--- config.mk ---
export PLATFORM = asap7
export DESIGN_NAME = occ_rom_arbiter
export DESIGN_NICKNAME = d
export VERILOG_FILES = /design/src/rtl/accel_pkg.sv /design/src/rtl/occ_rom_arbiter_rr_pick.sv /design/src/rtl/occ_rom_arbiter.sv
export SDC_FILE = /design/constraint.sdc
export NUM_CORES = 1
export LEC_CHECK = 0
export ABC_CLOCK_PERIOD_IN_PS = 212
export BUFFER_PORTS_ARGS = -buffer_cell BUFx2_ASAP7_75t_R
export CELL_PAD_IN_SITES_DETAIL_PLACEMENT = 1
export CELL_PAD_IN_SITES_GLOBAL_PLACEMENT = 1
export CORE_MARGIN = 1
export CORE_UTILIZATION = 37
export CORNER = BC
export CTS_CLUSTER_DIAMETER = 50
export DETAILED_ROUTE_END_ITERATION = 8
export HOLD_SLACK_MARGIN = 6.0
export PLACE_DENSITY_LB_ADDON = 0.1
export RECOVER_POWER = 100
export SYNTH_ARGS = -nofsm -noshare
export SYNTH_HDL_FRONTEND = slang
export SYNTH_SLANG_ARGS = --single-unit
--- constraint.sdc ---
# times in ps, capacitances in fF
create_clock -name clk -period 212 [get_ports clk]
set_input_delay 42.4 -clock clk [delete_from_list [all_inputs] [get_ports clk]]
set_output_delay 42.4 -clock clk [all_outputs]
set_load 2 [all_outputs]
--- src/rtl/accel_pkg.sv ---
// Shared constants for the accelerator cores and their ROM arbiters.
// Holds the rom_Occ geometry, the core count and the arbiter FSM encoding.
package accel_pkg;

  localparam int OCC_ADDR_W = 8;
  localparam int OCC_DATA_W = 32;
  localparam int N_CORE     = 2;

  localparam logic [0:0] ARB_S  = 1'b0;
  localparam logic [0:0] LOCK_S = 1'b1;

endpackage

--- src/rtl/occ_rom_arbiter_rr_pick.sv ---
// Combinational round-robin picker: first requester at or after ptr, cyclic.
// Generic so it can also front the rom_C port.
module rr_pick #(
  parameter int N     = 2,
  parameter int IDX_W = (N > 1) ? $clog2(N) : 1
) (
  input  logic [N-1:0]     req,
  input  logic [IDX_W-1:0] ptr,
  output logic [N-1:0]     gnt,
  output logic [IDX_W-1:0] idx
);

  logic             found;
  logic [IDX_W:0]   sum;
  logic [IDX_W-1:0] cand;

  always_comb begin
    gnt   = '0;
    idx   = '0;
    found = 1'b0;
    sum   = '0;
    cand  = '0;
    for (int off = 0; off < N; off++) begin
      // ptr is always < N, so a single subtraction is enough to wrap
      sum = {1'b0, ptr} + (IDX_W+1)'(off);
      if (sum >= (IDX_W+1)'(N)) begin
        sum = sum - (IDX_W+1)'(N);
      end
      cand = sum[IDX_W-1:0];
      if (!found && req[cand]) begin
        found     = 1'b1;
        gnt[cand] = 1'b1;
        idx       = cand;
      end
    end
  end

endmodule

--- src/rtl/occ_rom_arbiter.sv ---
// Shares the single rom_Occ read port between N_REQ search cores with
// round-robin arbitration, optional short locking and tagged read return.
module occ_rom_arbiter
  import accel_pkg::*;
#(
  parameter int N_REQ    = N_CORE,
  parameter int ADDR_W   = OCC_ADDR_W,
  parameter int DATA_W   = OCC_DATA_W,
  parameter int ROM_LAT  = 1,
  parameter int MAX_LOCK = 4
) (
  input  logic                    clk,
  input  logic                    rst_n,
  input  logic [N_REQ-1:0]        req_i,
  input  logic [N_REQ-1:0]        lock_i,
  input  logic [N_REQ*ADDR_W-1:0] addr_i,
  output logic [N_REQ-1:0]        gnt_o,
  output logic [N_REQ-1:0]        rvalid_o,
  output logic [DATA_W-1:0]       rdata_o,
  output logic                    ce_rom_Occ_o,
  output logic [ADDR_W-1:0]       addr_rom_Occ_o,
  input  logic [DATA_W-1:0]       data_rom_Occ_i
);

  localparam int IDX_W = (N_REQ > 1) ? $clog2(N_REQ) : 1;
  localparam int CNT_W = $clog2(MAX_LOCK + 1);

  logic [0:0]       state;
  logic [IDX_W-1:0] rr_ptr;
  logic [IDX_W-1:0] owner;
  logic [CNT_W-1:0] lock_cnt;
  logic [CNT_W-1:0] cnt_next;
  logic             idle_seen;

  logic [N_REQ-1:0] pick_gnt;
  logic [IDX_W-1:0] pick_idx;
  logic [IDX_W-1:0] rr_next;
  logic [N_REQ-1:0] gnt;
  logic [IDX_W-1:0] win_idx;
  logic             any_gnt;

  logic             tag_vld [ROM_LAT];
  logic [IDX_W-1:0] tag_idx [ROM_LAT];
  logic [N_REQ-1:0] rvalid_next;

  rr_pick #(
    .N     (N_REQ),
    .IDX_W (IDX_W)
  ) u_rr_pick (
    .req (req_i),
    .ptr (rr_ptr),
    .gnt (pick_gnt),
    .idx (pick_idx)
  );

  // Grant is combinational and masked by reset so nothing leaks to the ROM while held
  always_comb begin
    gnt     = '0;
    win_idx = '0;
    if (rst_n) begin
      if (state == ARB_S) begin
        gnt     = pick_gnt;
        win_idx = pick_idx;
      end else if (req_i[owner]) begin
        gnt[owner] = 1'b1;
        win_idx    = owner;
      end
    end
  end

  assign any_gnt      = |gnt;
  assign gnt_o        = gnt;
  assign ce_rom_Occ_o = any_gnt;

  always_comb begin
    addr_rom_Occ_o = '0;
    for (int k = 0; k < N_REQ; k++) begin
      if (gnt[k]) begin
        addr_rom_Occ_o = addr_i[k*ADDR_W +: ADDR_W];
      end
    end
  end

  assign rr_next  = (pick_idx == IDX_W'(N_REQ - 1)) ? '0 : pick_idx + IDX_W'(1);
  assign cnt_next = (lock_cnt < CNT_W'(MAX_LOCK)) ? lock_cnt + CNT_W'(1) : lock_cnt;

  // rr_ptr only moves on ARB grants, so after a lock it still points past the owner
  always_ff @(posedge clk or negedge rst_n) begin
    if (!rst_n) begin
      state     <= ARB_S;
      rr_ptr    <= '0;
      owner     <= '0;
      lock_cnt  <= '0;
      idle_seen <= 1'b0;
    end else begin
      case (state)
        ARB_S: begin
          if (any_gnt) begin
            rr_ptr <= rr_next;
            if (lock_i[pick_idx]) begin
              state     <= LOCK_S;
              owner     <= pick_idx;
              lock_cnt  <= CNT_W'(1);
              idle_seen <= 1'b0;
            end
          end
        end
        default: begin
          if (!lock_i[owner]) begin
            state     <= ARB_S;
            lock_cnt  <= '0;
            idle_seen <= 1'b0;
          end else if (req_i[owner]) begin
            idle_seen <= 1'b0;
            if (cnt_next >= CNT_W'(MAX_LOCK)) begin
              state    <= ARB_S;
              lock_cnt <= '0;
            end else begin
              lock_cnt <= cnt_next;
            end
          end else if (idle_seen) begin
            state     <= ARB_S;
            lock_cnt  <= '0;
            idle_seen <= 1'b0;
          end else begin
            idle_seen <= 1'b1;
          end
        end
      endcase
    end
  end

  // Tag pipe: the output register is the last stage, so ROM_LAT+1 stages in total
  always_ff @(posedge clk or negedge rst_n) begin
    if (!rst_n) begin
      for (int i = 0; i < ROM_LAT; i++) begin
        tag_vld[i] <= 1'b0;
        tag_idx[i] <= '0;
      end
    end else begin
      tag_vld[0] <= any_gnt;
      tag_idx[0] <= win_idx;
      for (int i = 1; i < ROM_LAT; i++) begin
        tag_vld[i] <= tag_vld[i-1];
        tag_idx[i] <= tag_idx[i-1];
      end
    end
  end

  always_comb begin
    rvalid_next = '0;
    for (int k = 0; k < N_REQ; k++) begin
      if (tag_vld[ROM_LAT-1] && (tag_idx[ROM_LAT-1] == IDX_W'(k))) begin
        rvalid_next[k] = 1'b1;
      end
    end
  end

  always_ff @(posedge clk or negedge rst_n) begin
    if (!rst_n) begin
      rvalid_o <= '0;
      rdata_o  <= '0;
    end else begin
      rvalid_o <= rvalid_next;
      if (tag_vld[ROM_LAT-1]) begin
        rdata_o <= data_rom_Occ_i;
      end
    end
  end

endmodule
--- asap7_excerpts/config.mk ---
# Some lines of asap7/config.mk
# The design's config.mk overrides what is set with ?=.
export DONT_USE_CELLS          = *x1p*_ASAP7* *xp*_ASAP7*
export DONT_USE_CELLS          += SDF* ICG*
export PLACE_DENSITY ?= 0.60
export MIN_ROUTING_LAYER       ?= M2
export MIN_CLK_ROUTING_LAYER   ?= M4
export MAX_ROUTING_LAYER       ?= M7
--- asap7_excerpts/tech.lef ---
# Some lines of asap7/lef/asap7_tech_1x_201209.lef
LAYER M2
  TYPE ROUTING ;
  DIRECTION HORIZONTAL ;
  WIDTH 0.018 ;
  PITCH 0.045 0.036 ;
END M2
LAYER M3
  TYPE ROUTING ;
  DIRECTION VERTICAL ;
  PITCH 0.036 ;
  WIDTH 0.018 ;
END M3
LAYER M4
  TYPE ROUTING ;
  DIRECTION HORIZONTAL ;
  PITCH 0.048 ;
  WIDTH 0.024 ;
END M4
LAYER M5
  TYPE ROUTING ;
  DIRECTION VERTICAL ;
  PITCH 0.048 ;
  WIDTH 0.024 ;
END M5
LAYER M6
  TYPE ROUTING ;
  DIRECTION HORIZONTAL ;
  PITCH 0.064 ;
  WIDTH 0.032 ;
END M6
LAYER M7
  TYPE ROUTING ;
  DIRECTION VERTICAL ;
  PITCH 0.064 ;
  WIDTH 0.032 ;
  TYPE ROUTING ;
  DIRECTION VERTICAL ;
END M7
# Some lines of asap7/lef/asap7sc7p5t_28_R_1x_220121a.lef
SITE asap7sc7p5t
  CLASS CORE ;
  SIZE 0.054 BY 0.270 ;
END asap7sc7p5t
--- asap7_excerpts/setRC.tcl ---
# Some lines of asap7/setRC.tcl
# kohm/um and fF/um, for estimates until the routed wires are extracted.
set_layer_rc -layer M2 -resistance 4.62311E-02 -capacitance 1.84542E-01
set_layer_rc -layer M3 -resistance 3.63251E-02 -capacitance 1.53955E-01
set_layer_rc -layer M4 -resistance 2.03083E-02 -capacitance 1.89434E-01
set_layer_rc -layer M5 -resistance 1.93005E-02 -capacitance 1.71593E-01
set_layer_rc -layer M6 -resistance 1.18619E-02 -capacitance 1.76146E-01
set_layer_rc -layer M7 -resistance 1.25311E-02 -capacitance 1.47030E-01
set_wire_rc -signal -resistance 3.23151E-02 -capacitance 1.73323E-01
set_wire_rc -clock -resistance 5.13971E-02 -capacitance 1.44549E-01
--- asap7_excerpts/cells.lib ---
/* Parts of the Liberty data used for synthesis and timing (excerpt, values as in the source). It
   holds, for a selection of cell families, the type with the most instances after synthesis of run
   1. It also covers part of the worst setup path after layout of run 1. Some of that path's arcs
   have their delay table, in full. Where several tables fit an arc's edges, the slowest sets its
   delay; tables that set no delay on this path are left out. All files have the units and
   conditions of the first. Other cells, attributes and tables are omitted. */
/* asap7/lib/NLDM/asap7sc7p5t_AO_RVT_FF_nldm_211120.lib.gz */
library (asap7sc7p5t_AO_RVT_FF_nldm_211120) {
  delay_model : table_lookup;
  capacitive_load_unit (1,ff);
  leakage_power_unit : "1pW";
  time_unit : "1ps";
  voltage_unit : "1V";
  nom_temperature : 0;
  nom_voltage : 0.77;
  operating_conditions (PVT_0P77V_0C) {
    process : 1;
    temperature : 0;
    voltage : 0.77;
  }
  lu_table_template (delay_template_7x7_x1) {
    variable_1 : input_net_transition;
    variable_2 : total_output_net_capacitance;
  }
  cell (AO21x1_ASAP7_75t_R) {
    area : 0.08748;
    leakage_power () {
      value : 82.0151;
    }
    pin (Y) {
      direction : output;
      function : "(A1 * A2) + (B)";
    }
    pin (A1) {
      direction : input;
      capacitance : 0.620008;
    }
    pin (A2) {
      direction : input;
      capacitance : 0.634173;
    }
    pin (B) {
      direction : input;
      capacitance : 0.634463;
    }
  }
  cell (AO22x1_ASAP7_75t_R) {
    area : 0.13122;
    pin (Y) {
      direction : output;
      function : "(A1 * A2) + (B1 * B2)";
      timing () {
        related_pin : "B1";
        timing_sense : positive_unate;
        timing_type : combinational;
        when : "(!A1 * A2 * B2)";
        cell_fall (delay_template_7x7_x1) {
          index_1 ("5, 10, 20, 40, 80, 160, 320");
          index_2 ("0.72, 1.44, 2.88, 5.76, 11.52, 23.04, 46.08");
          values ( \
            "17.9028, 20.2715, 24.2617, 31.3879, 44.9181, 71.6076, 124.848", \
            "19.3033, 21.6672, 25.6709, 32.7941, 46.324, 73.0184, 126.269", \
            "22.463, 24.8038, 28.7521, 35.8788, 49.4147, 76.1011, 129.35", \
            "27.6652, 30.0832, 34.1575, 41.3251, 54.7311, 81.4161, 134.656", \
            "34.9541, 37.4638, 41.6523, 48.8804, 62.475, 89.286, 142.565", \
            "45.3248, 48.0885, 52.4411, 59.8622, 73.4862, 100.277, 153.65", \
            "60.9065, 64.1218, 68.9325, 76.4782, 90.3115, 116.981, 170.229" \
          );
        }
      }
    }
    pin (A1) {
      direction : input;
      capacitance : 0.415121;
    }
    pin (A2) {
      direction : input;
      capacitance : 0.451093;
    }
    pin (B1) {
      direction : input;
      capacitance : 0.439486;
    }
    pin (B2) {
      direction : input;
      capacitance : 0.466129;
    }
  }
}
/* asap7/lib/NLDM/asap7sc7p5t_INVBUF_RVT_FF_nldm_220122.lib.gz */
library (asap7sc7p5t_INVBUF_RVT_FF_nldm_211120) {
  lu_table_template (delay_template_7x7_x1) {
    variable_1 : input_net_transition;
    variable_2 : total_output_net_capacitance;
  }
  cell (BUFx2_ASAP7_75t_R) {
    area : 0.0729;
    leakage_power () {
      value : 86.9786;
    }
    pin (Y) {
      direction : output;
      function : "A";
    }
    pin (A) {
      direction : input;
      capacitance : 0.577042;
    }
  }
  cell (BUFx3_ASAP7_75t_R) {
    area : 0.08748;
    pin (Y) {
      direction : output;
      function : "A";
      timing () {
        related_pin : "A";
        timing_sense : positive_unate;
        timing_type : combinational;
        cell_fall (delay_template_7x7_x1) {
          index_1 ("5, 10, 20, 40, 80, 160, 320");
          index_2 ("1.44, 2.88, 5.76, 11.52, 23.04, 46.08, 92.16");
          values ( \
            "12.1753, 13.7857, 16.5021, 21.2998, 30.376, 48.2728, 83.9723", \
            "13.7892, 15.4008, 18.1104, 22.91, 31.9999, 49.9048, 85.5989", \
            "16.8735, 18.4813, 21.196, 26.0084, 35.091, 52.977, 88.6855", \
            "21.4569, 23.1935, 26.0286, 30.9357, 40.0614, 57.9568, 93.6266", \
            "27.9178, 29.7985, 32.795, 37.8172, 47.0131, 64.9496, 100.498", \
            "36.7644, 38.8452, 42.1467, 47.4446, 56.6964, 74.5096, 110.114", \
            "49.6091, 51.953, 55.6697, 61.3955, 71.0156, 88.8578, 124.479" \
          );
        }
      }
    }
    pin (A) {
      direction : input;
      capacitance : 0.693513;
    }
  }
  cell (INVx1_ASAP7_75t_R) {
    area : 0.04374;
    leakage_power () {
      value : 32.6162;
    }
    pin (Y) {
      direction : output;
      function : "!A";
    }
    pin (A) {
      direction : input;
      capacitance : 0.683716;
    }
  }
}
/* asap7/lib/NLDM/asap7sc7p5t_OA_RVT_FF_nldm_211120.lib.gz */
library (asap7sc7p5t_OA_RVT_FF_nldm_211120) {
  lu_table_template (delay_template_7x7_x1) {
    variable_1 : input_net_transition;
    variable_2 : total_output_net_capacitance;
  }
  cell (OA211x2_ASAP7_75t_R) {
    area : 0.11664;
    pin (Y) {
      direction : output;
      function : "(A1 * B * C) + (A2 * B * C)";
      timing () {
        related_pin : "A1";
        timing_sense : positive_unate;
        timing_type : combinational;
        cell_fall (delay_template_7x7_x1) {
          index_1 ("5, 10, 20, 40, 80, 160, 320");
          index_2 ("1.44, 2.88, 5.76, 11.52, 23.04, 46.08, 92.16");
          values ( \
            "22.3442, 25.1284, 29.6738, 37.3822, 51.3795, 78.402, 132.084", \
            "23.382, 26.1797, 30.7215, 38.4405, 52.4282, 79.4527, 133.122", \
            "25.5373, 28.3181, 32.8476, 40.5566, 54.5544, 81.5686, 135.231", \
            "29.6306, 32.4652, 37.0322, 44.7566, 58.7274, 85.7134, 139.375", \
            "35.9326, 38.8888, 43.6299, 51.5342, 65.6721, 92.6947, 146.304", \
            "45.5305, 48.688, 53.6975, 61.8847, 76.2066, 103.418, 157.27", \
            "60.4809, 63.9684, 69.401, 77.8479, 92.7163, 119.754, 173.453" \
          );
        }
      }
    }
    pin (A1) {
      direction : input;
      capacitance : 0.541166;
    }
    pin (A2) {
      direction : input;
      capacitance : 0.570419;
    }
    pin (B) {
      direction : input;
      capacitance : 0.437017;
    }
    pin (C) {
      direction : input;
      capacitance : 0.447261;
    }
  }
}
/* asap7/lib/NLDM/asap7sc7p5t_SIMPLE_RVT_FF_nldm_211120.lib.gz */
library (asap7sc7p5t_SIMPLE_RVT_FF_nldm_250407) {
  cell (AND2x2_ASAP7_75t_R) {
    area : 0.08748;
    cell_leakage_power : 91.3895;
    leakage_power () {
      value : 91.3895;
    }
    pin (Y) {
      direction : output;
      function : "(A * B)";
    }
    pin (A) {
      direction : input;
      capacitance : 0.565527;
    }
    pin (B) {
      direction : input;
      capacitance : 0.577011;
    }
  }
}
/* asap7/lib/NLDM/asap7sc7p5t_SEQ_RVT_FF_nldm_220123.lib */
library (asap7sc7p5t_SEQ_RVT_FF_nldm_220123) {
  cell (DFFASRHQNx1_ASAP7_75t_R) {
    area : 0.37908;
    leakage_power () {
      value : 190.671;
    }
    pin (QN) {
      direction : output;
      function : "IQN";
    }
    pin (CLK) {
      direction : input;
      capacitance : 0.503152;
    }
    pin (D) {
      direction : input;
      capacitance : 0.623429;
    }
    pin (RESETN) {
      direction : input;
      capacitance : 0.802909;
    }
    pin (SETN) {
      direction : input;
      capacitance : 1.16446;
    }
    ff (IQN,IQNN) {
      clear : "!SETN";
      clocked_on : "CLK";
      next_state : "!D";
      preset : "!RESETN";
    }
  }
}
# Cells and area after synthesis of run 1, for the excerpt's cell types
# synth_cell_usage
cell	count	area_um2
INVx1	43	1.881
DFFASRHQNx1	42	15.921
AO21x1	35	3.062
AND2x2	34	2.974
AO22x1	8	1.050
BUFx2	7	0.510
OA211x2	3	0.350
BUFx3	2	0.175
other types (13)	29	2.829
all cells	203	28.752

# Slew, load and delay along the final worst setup path of run 1
# With extracted wires. A load is pins plus wire; the timer also models wire resistance, so a delay can differ from the table's value at that load.
# layout_path_start
kind	register to output
launch_clk_at_ps	40.1
# layout_path_arcs
cell	pins	edge_in_out	wire_delay_in_ps	in_slew_ps	fanout	load_fF	arc_delay_ps	t_out_ps
DFFASRHQNx1	CLK to QN	rise to fall	0.0	28.9	2	2.32	50.4	90.4
BUFx3	A to Y	fall to fall	0.1	24.4	3	2.14	18.6	109.2
OA211x2	A1 to Y	fall to fall	0.1	7.6	2	1.49	22.9	132.3
OA21x2	B to Y	fall to fall	0.1	11.2	6	4.56	18.7	151.0
AO22x1	B1 to Y	fall to fall	0.4	16.9	1	0.81	21.8	173.1
BUFx3	A to Y	fall to fall	0.1	8.6	1	2.24	14.1	187.3
# layout_path_end
arrival_ps	187.5
t_required_ps	169.6
setup_slack_ps	-17.9

==> results of run 1 <==
[cells in the mapped netlist (all sizes together)]
library cell,n
INV,43
TIEHI,1
AND3,5
OR3,2
OA211,3
AOI21,2
AO32,2
AO22,8
AND4,3
NAND2,4
OR2,2
OA21,1
AO21,36
DFFASRHQN,42
AND2,34
BUF,10
NOR2,2
OAI21,3
[what timing repair did]
action	CTS	global route
cloned	2	0
pin swaps	10	4
gates resized for setup	16	3
setup buffers	3	0
endpoints found under the setup margin	11	11
[area by class of cell]
type / count / area [um2]
fillers: 599 / 34.9
flip-flops and latches: 42 / 15.9
multi-input cells: 109 / 10.4
repair buffers: 106 / 8.00
inverters: 43 / 1.91
well taps: 64 / 1.87
tie cells: 42 / 1.84
clock buffers: 7 / 0.671
clock inverters: 1 / 0.102
[per-stage QoR]
stage | TNS, ps | utilization | cells
2_1_floorplan | 0 | - | 244
3_3_place_gp | 0 | 0.519 | 401
3_5_place_dp | 0 | 0.519 | 401
4_1_cts | -159 | 0.538 | 414
5_1_grt | -223 | 0.538 | 414
6_report | -155 | 0.538 | 414
[critical path, delay by kind of cell (launching register included)]
family / cells / cell delay (ps)
AO/OA/AOI/OAI: 3 / 63
buffers and inverters: 2 / 33
flip-flops: 1 / 50
[metal layers]
metal / track usage / vias up / wire length (um)
M7: 0 / - / 0
M6: 0 / 0 / 0
M5: 0.0411 / 0 / 68
M4: 0.0335 / 64 / 74
M3: 0.144 / 158 / 310
M2: 0.145 / 1197 / 222
M1: - / 892 / -
[flip-flops by register name, summed over array words and instances, names as in the netlist]
signal,flops
idle_seen,1
tag_idx,1
rdata_o,32
rvalid_o,2
tag_vld,1
rr_ptr,1
state,1
owner,1
lock_cnt,2
[logic make-up after synthesis]
logic type | Yosys count
flops | 42
simple gates | 52
buf+inv | 53
compound gates | 55
other cells | 1
[where the power goes]
group	internal, uW	total (uW)	switching, uW	leakage, uW
Sequential	384	424	39.4	0.00480
Combinational	254	487	232	0.0137
Clock	74.2	175	101	0.000571
Total	713	1090	373	0.0190
[final timing paths]
| path | endpoint | startpoint |
|---|---|---|
| max | addr_rom_Occ_o[6] | state$_DFF_PN0_ |
| min | rdata_o[25]$_DFFE_PN0P_ | data_rom_Occ_i[25] |
| max reg2reg | lock_cnt[1]$_DFFE_PN0P_ | state$_DFF_PN0_ |
| min reg2reg | rvalid_o[1]$_DFF_PN0_ | tag_idx$_DFF_PN0_ |
| max in group asynchronous | rdata_o[12]$_DFFE_PN0P_ | rst_n |
| min in group asynchronous | rdata_o[0]$_DFFE_PN0P_ | rst_n |
==> results.toml, run 1 <==
[sta]
fmax_ghz = 4.35
rsz0062_at_grt = "true"
max_slew.worst_pin.slew_ps = 134
fin_ws_ps = -17.9
relSlewSlack = 0.580
hold_viol_final = 0
period_share = 1.08
period_needed_ps = 230
skew_ps = 3.68
setup_violations = 10
fin_hold_ws_ps = 10.3
finalMaxSlewViolations = 0

[synthesis]
yosysWarnings = 1
synth-adder-area-share = 0
synth_area_um2 = 28.8
synthXorXnorAreaFrac = 0
synth_area_leaders = "DFFASRHQNx1 (55%), AO21x1 (11%), AND2x2 (10%)"
synth_comb_area_leader = "compound AO/OA/AOI/OAI gates"
post_synth_and_or_nand_nor_area_fraction = 0.160
synthCells = 203
synth-seq-cells = 42
synth-compound-area-share = 0.191
synth_top_area_share = 0.554
synth_top_cell_by_area = "DFFASRHQNx1"
ys_seq_area_frac = 0.554
syn_avg_cell_area_um2 = 0.142
yosysUniqueCellTypes = 21

[power]
power.density_nw_per_um2 = 26700
vdd_ir_drop_max_v = 0.00512
leakage_uw = 0.0190
power.total_uw = 1090

[clock_network]
cts.sinks = 42
ctsHtreeMaxLevel = 2
clk_pin_slew_ps = 29
cts_buffers = 5
tritoncts = "built"
clockBufferDepth = 2
cts_root_buffer = "BUFx2"
ctsHoldBuffers = 0
insertion_delay_ps = 40

[place]
globalplace.congestion = 0.507
dpl.hpwl_um = 507
io_buffers = 98
dp_slack_ps = 5.99
dpl_cell_area_um2 = 39.2

[global_route]
grt_pass1_wl_um = 1080
grt_pass1_vias = 2397
grt_start_max_net_pins = 43
gr-total-overflow = 0
groute.usage.overall = 0.0739

[setup_path]
r2r_slack_ps = 37
crit_type = "flop to output pin"
path_cells = "BUFx3 > OA211x2 > OA21x2 > AO22x1 > BUFx3"
crit_top_cell = "BUFx3"
worstSetupEndpointType = "output pin"
cpPeakStageDelay_ps = 50
critPathLaunchType = "flop"
slowest_stage = "DFFASRHQNx1"
worst-path-max-fanout = 6
required_ps = 170
r2r_cells = 6
critPathArrivalTime_ps = 188

[finish]
final_common_cell = "BUFx2"
drive_gt1_frac = 0.466
finalInstanceArea_um2 = 40.7
final_nets = 403
final_cell_mix = "BUFx2 (97), DFFASRHQNx1 (42), TIEHIx1 (42)"
n_antenna_cell = 0
area_growth_pct = 41.4

[drt]
via_per_inst = 5.58
num_vias = 2311
first_iter_violations = 67
wl_per_cell_um = 1.63
wirelength_um = 675
firstDrtPassIters = 4
drcViolationCount = 0
detail-route-antenna-nets = 0

[min_path]
hold_depth = 2
hold_class = "primary input to flop"

[floorplanning]
die-area_um2 = 117
io_pins = 99
die_y_um = 10.8
initial_core_util = 0.380
coreArea_um2 = 75.6
die_w_um = 10.8
row_count = 32

[run]
cap_violations = 0

[outcome]
violations = "setup timing"
status = "finished with violations"
No activity file was read; power rests on OpenSTA's default activity.
==> inputs of run 2 (changes only) <==
ABC_CLOCK_PERIOD_IN_PS = 220   (was 212)
clock period = 220 ps   (was 212 ps; I/O delays follow)
==> run 2 against run 1 <==
Net effect: the flow still finishes with violations (setup timing); wire length up 0.44%; global-route usage down 0.064 points; largest power group unchanged; worst hold slack better by 0.78 ps; critical endpoint is now addr_rom_Occ_o[1]; first-iteration DRC count up 84%.
==> results.toml, run 2 (same netlist as run 1, synthesis figures left out) <==
[outcome]
violations = "setup timing"
status = "finished with violations"

[setup_path]
worst-path-max-fanout = 5
required_ps = 176
critPathLaunchType = "flop"
worstSetupEndpointType = "output pin"
crit_type = "flop to output pin"
cp.buffers_inverters = 2
crit_top_cell = "BUFx3"
path_delay_family = "flip-flops"
slowest_stage = "DFFASRHQNx1"
critPathArrivalTime_ps = 188
cpPeakStageDelay_ps = 49
path_cells = "BUFx3 > OR2x2 > AND4x2 > AO22x1 > BUFx3"

[drt]
wl_m3_um = 311
drcViolationCount = 0
num_vias = 2350
detail-route-antenna-nets = 0
first_iter_violations = 123
wl_m4_um = 74
wirelength_um = 678
wl_per_cell_um = 1.64
route.layer.m2.wl_um = 228
firstDrtPassIters = 4
via_per_inst = 5.68

[place]
globalplace.congestion = 0.506
io_buffers = 98
dpl.hpwl_um = 505

[clock_network]
cts.sinks = 42
insertion_delay_ps = 41
clk_pin_slew_ps = 31
clockBufferDepth = 2
tritoncts = "built"
ctsHtreeMaxLevel = 2
cts_root_buffer = "BUFx2"
cts_buffers = 5

[floorplanning]
io_pins = 99
row_count = 32
die-area_um2 = 117
die_y_um = 10.8
coreArea_um2 = 75.6
initial_core_util = 0.380
die_w_um = 10.8

[global_route]
grt_start_max_net_pins = 43
grtUsagem4 = 0.0353
top_usage_layer = "M2"
grt_pass1_wl_um = 1070
groute.usage.overall = 0.0733
grt_pass1_vias = 2445
gr-total-overflow = 0
use_m3 = 0.142
use_m2 = 0.144

[finish]
fillers = 596
ff_latch_area_um2 = 15.9
n_antenna_cell = 0
final_cell_mix = "BUFx2 (97), DFFASRHQNx1 (42), TIEHIx1 (42)"
drive_gt1_frac = 0.474
multi_input_area_um2 = 10.4
top_regs = "rdata_o: 32 flops, lock_cnt: 2 flops, rvalid_o: 2 flops"
largest_register_ffs = 32
utilization = 0.540
final_nets = 403
area_growth_pct = 41.9
top_register = "rdata_o"
final_common_cell = "BUFx2"

[sta]
rsz0062_at_grt = "true"
relSlewSlack = 0.576
finalMaxSlewViolations = 0
period_needed_ps = 232
skew_ps = 4.05
fmax_ghz = 4.32
fin_ws_ps = -11.7
period_share = 1.05
setup_violations = 10
max_slew.worst_pin.slew_ps = 136
hold_viol_final = 0

[power]
power.density_nw_per_um2 = 25700
leakage_uw = 0.0192
power.total_uw = 1050
vdd_ir_drop_max_v = 0.00500

[min_path]
hold_class = "primary input to flop"

[run]
cap_violations = 0
## run 2: metrics by stage
step / area [um2] / setup slack, ps / instances / setup TNS, ps / hold slack [ps]
6_report: 40.8 / -11.7 / 414 / -100 / 11.1
5_1_grt: 40.8 / -17.7 / 414 / -167 / 7.53
4_1_cts: 40.7 / -11.2 / 414 / -96.6 / 9.90
3_5_place_dp: 39.2 / 15.0 / 401 / 0 / 36.4
3_3_place_gp: 39.2 / 16.7 / 401 / 0 / 35.9
2_1_floorplan: 30.5 / 28.1 / 244 / 0 / 27.1
## run 2: final cells by class
type | instances | share of cell area
tie cells | 42 | 0.0450
clock inverters | 2 | 0.00429
multi-input cells | 109 | 0.256
flip-flops and latches | 42 | 0.390
clock buffers | 6 | 0.0147
well taps | 64 | 0.0457
inverters | 43 | 0.0468
repair buffers | 106 | 0.197
## run 2: final timing paths
check / from / endpoint / slack [ps] / cells past startpoint
setup / recovery: state$_DFF_PN0_ / addr_rom_Occ_o[1] / -12 / 5
hold / removal: data_rom_Occ_i[16] / rdata_o[16]$_DFFE_PN0P_ / 11 / 2
setup reg to reg: owner$_DFFE_PN0P_ / lock_cnt[1]$_DFFE_PN0P_ / 49 / 6
hold reg to reg: tag_idx$_DFF_PN0_ / rvalid_o[1]$_DFF_PN0_ / 36 / 1
max in group asynchronous: rst_n / rdata_o[4]$_DFFE_PN0P_ / 147 / 2
min in group asynchronous: rst_n / rdata_o[2]$_DFFE_PN0P_ / 42 / 2
## run 2: power by group
group / switching (uW) / leakage [uW] / internal, uW
Clock: 102 / 0.000576 / 68.6
Sequential: 38.9 / 0.00480 / 370
Combinational: 225 / 0.0138 / 245
## run 2: routing by layer
| layer | vias to the layer above | share of wire |
|---|---|---|
| M7 | - | 0 |
| M1 | 892 | - |
| M4 | 64 | 0.11 |
| M5 | 0 | 0.093 |
| M3 | 149 | 0.46 |
| M2 | 1245 | 0.34 |
| M6 | 0 | 0 |
## run 2: timing repair
item,in CTS,in global routing
pin swaps,11,4
hold endpoints to repair,0,0
resized for setup,16,6
gates cloned,2,0
setup endpoints to repair,11,11
hold buffers,0,0
setup buffers,3,0
==> inputs of run 3 (changes only) <==
GPL_TIMING_DRIVEN = 0   (was default)
==> run 3 against run 2 <==
Net effect: critical path depth grew 1; register-to-register slack gained 3 ps; global-route usage shrank 0.073 points; wire length shrank 0.74%; the flow still finishes with violations (setup timing).
==> results.toml, run 3 (same netlist as run 1, synthesis figures left out) <==
[min_path]
hold_class = "primary input to async pin"

[sta]
skew_ps = 3.87
fmax_ghz = 4.16
finalMaxSlewViolations = 0
period_share = 1.09
setup_violations = 11
max_slew.worst_pin.slew_ps = 84.6
hold_viol_final = 0
relSlewSlack = 0.736
rsz0062_at_grt = "true"
period_needed_ps = 240
tns_ps = -189
fin_ws_ps = -20.5

[drt]
wl_per_cell_um = 1.60
first_iter_violations = 47
wirelength_um = 673
via_per_inst = 5.53
num_vias = 2321
detail-route-antenna-nets = 0
drcViolationCount = 0
firstDrtPassIters = 2

[setup_path]
critPathLaunchType = "flop"
required_ps = 176
worst-path-max-fanout = 5
crit_type = "flop to output pin"
worstSetupEndpointType = "output pin"
critPathArrivalTime_ps = 196
r2r_slack_ps = 52

[global_route]
grt_pass1_vias = 2408
groute.usage.overall = 0.0725
grt_start_max_net_pins = 46
gr-total-overflow = 0
grt_pass1_wl_um = 1070

[clock_network]
clk_pin_slew_ps = 28
cts_buffers = 5
insertion_delay_ps = 39
cts_root_buffer = "BUFx2"
cts.sinks = 42
clockBufferDepth = 2
ctsHtreeMaxLevel = 2
tritoncts = "built"

[power]
power.total_uw = 1070
power.density_nw_per_um2 = 25900
vdd_ir_drop_max_v = 0.00448
leakage_uw = 0.0197

[floorplanning]
row_count = 32
io_pins = 99
initial_core_util = 0.380
die_w_um = 10.8
coreArea_um2 = 75.6
die_y_um = 10.8
die-area_um2 = 117

[finish]
final_common_cell = "BUFx2"
n_antenna_cell = 0
ff_latch_area_um2 = 15.9
drive_gt1_frac = 0.472
largest_register_ffs = 32
final_cells = 420
area_growth_pct = 43.9
top_register = "rdata_o"
top_regs = "rdata_o: 32 flops, lock_cnt: 2 flops, rvalid_o: 2 flops"
final_nets = 410
fillers = 593
final_cell_mix = "BUFx2 (96), INVx1 (42), DFFASRHQNx1 (42), TIEHIx1 (42), AO21x1 (35)"
multi_input_area_um2 = 10.2

[outcome]
violations = "setup timing"
status = "finished with violations"

[run]
cap_violations = 0

[place]
dp_slack_ps = -58.4
dpl.hpwl_um = 495
dp_cells = 405
globalplace.congestion = 0.506
io_buffers = 97
run 3: what timing repair did:
action	4_1_cts	5_1_grt
pin swaps	10	0
resized for setup	20	1
setup endpoints to repair	11	11
setup buffers	5	2
hold buffers	0	0
cloned	2	0
run 3: per-stage QoR:
stage	instance area, um2	hold slack (ps)	util
after floorplan	30.5	27.1	-
after global placement	39.5	34.9	0.522
after detailed placement	39.5	36.3	0.522
after CTS	41.2	11.8	0.545
after global routing	41.4	10.1	0.547
final	41.4	11.9	0.547
run 3: final timing paths:
kind,depth (start not counted),end,start
max in group asynchronous,1,rdata_o[9]$_DFFE_PN0P_,rst_n
hold reg to reg,1,rvalid_o[1]$_DFF_PN0_,tag_idx$_DFF_PN0_
hold / removal,1,rdata_o[28]$_DFFE_PN0P_,rst_n
min in group clk,2,rdata_o[25]$_DFFE_PN0P_,data_rom_Occ_i[25]
setup reg to reg,5,lock_cnt[1]$_DFFE_PN0P_,rr_ptr$_DFFE_PN0P_
setup / recovery,6,addr_rom_Occ_o[0],state$_DFF_PN0_
run 3: metal layers:
| layer | wire length [um] | track usage | share of wire |
|---|---|---|---|
| M2 | 228 | 0.141 | 0.34 |
| M3 | 307 | 0.141 | 0.46 |
| M6 | 0 | 0 | 0 |
| M5 | 63 | 0.0389 | 0.094 |
| M4 | 74 | 0.0367 | 0.11 |
| M7 | 0 | 0 | 0 |
run 3: cell type report:
cell class | instances | area share
tap | 64 | 0.0451
timing repair buffer | 105 | 0.194
clock buffer | 7 | 0.0201
buffer | 9 | 0.0183
tie | 42 | 0.0444
sequential | 42 | 0.385
multi-input combinational | 108 | 0.247
inverter | 43 | 0.0458
run 3: power by group:
group	total, uW	switching [uW]	internal (uW)
Combinational	480	224	256
Clock	184	91.4	92.4
Sequential	409	38.2	370
run 3: critical path, stage by stage, from the launching register on:
cell and delay (ps):
DFFASRHQNx1 53, BUFx3 18, OR2x2 13, AND4x1 24
BUFx3 17, AO22x1 17, BUFx3 14
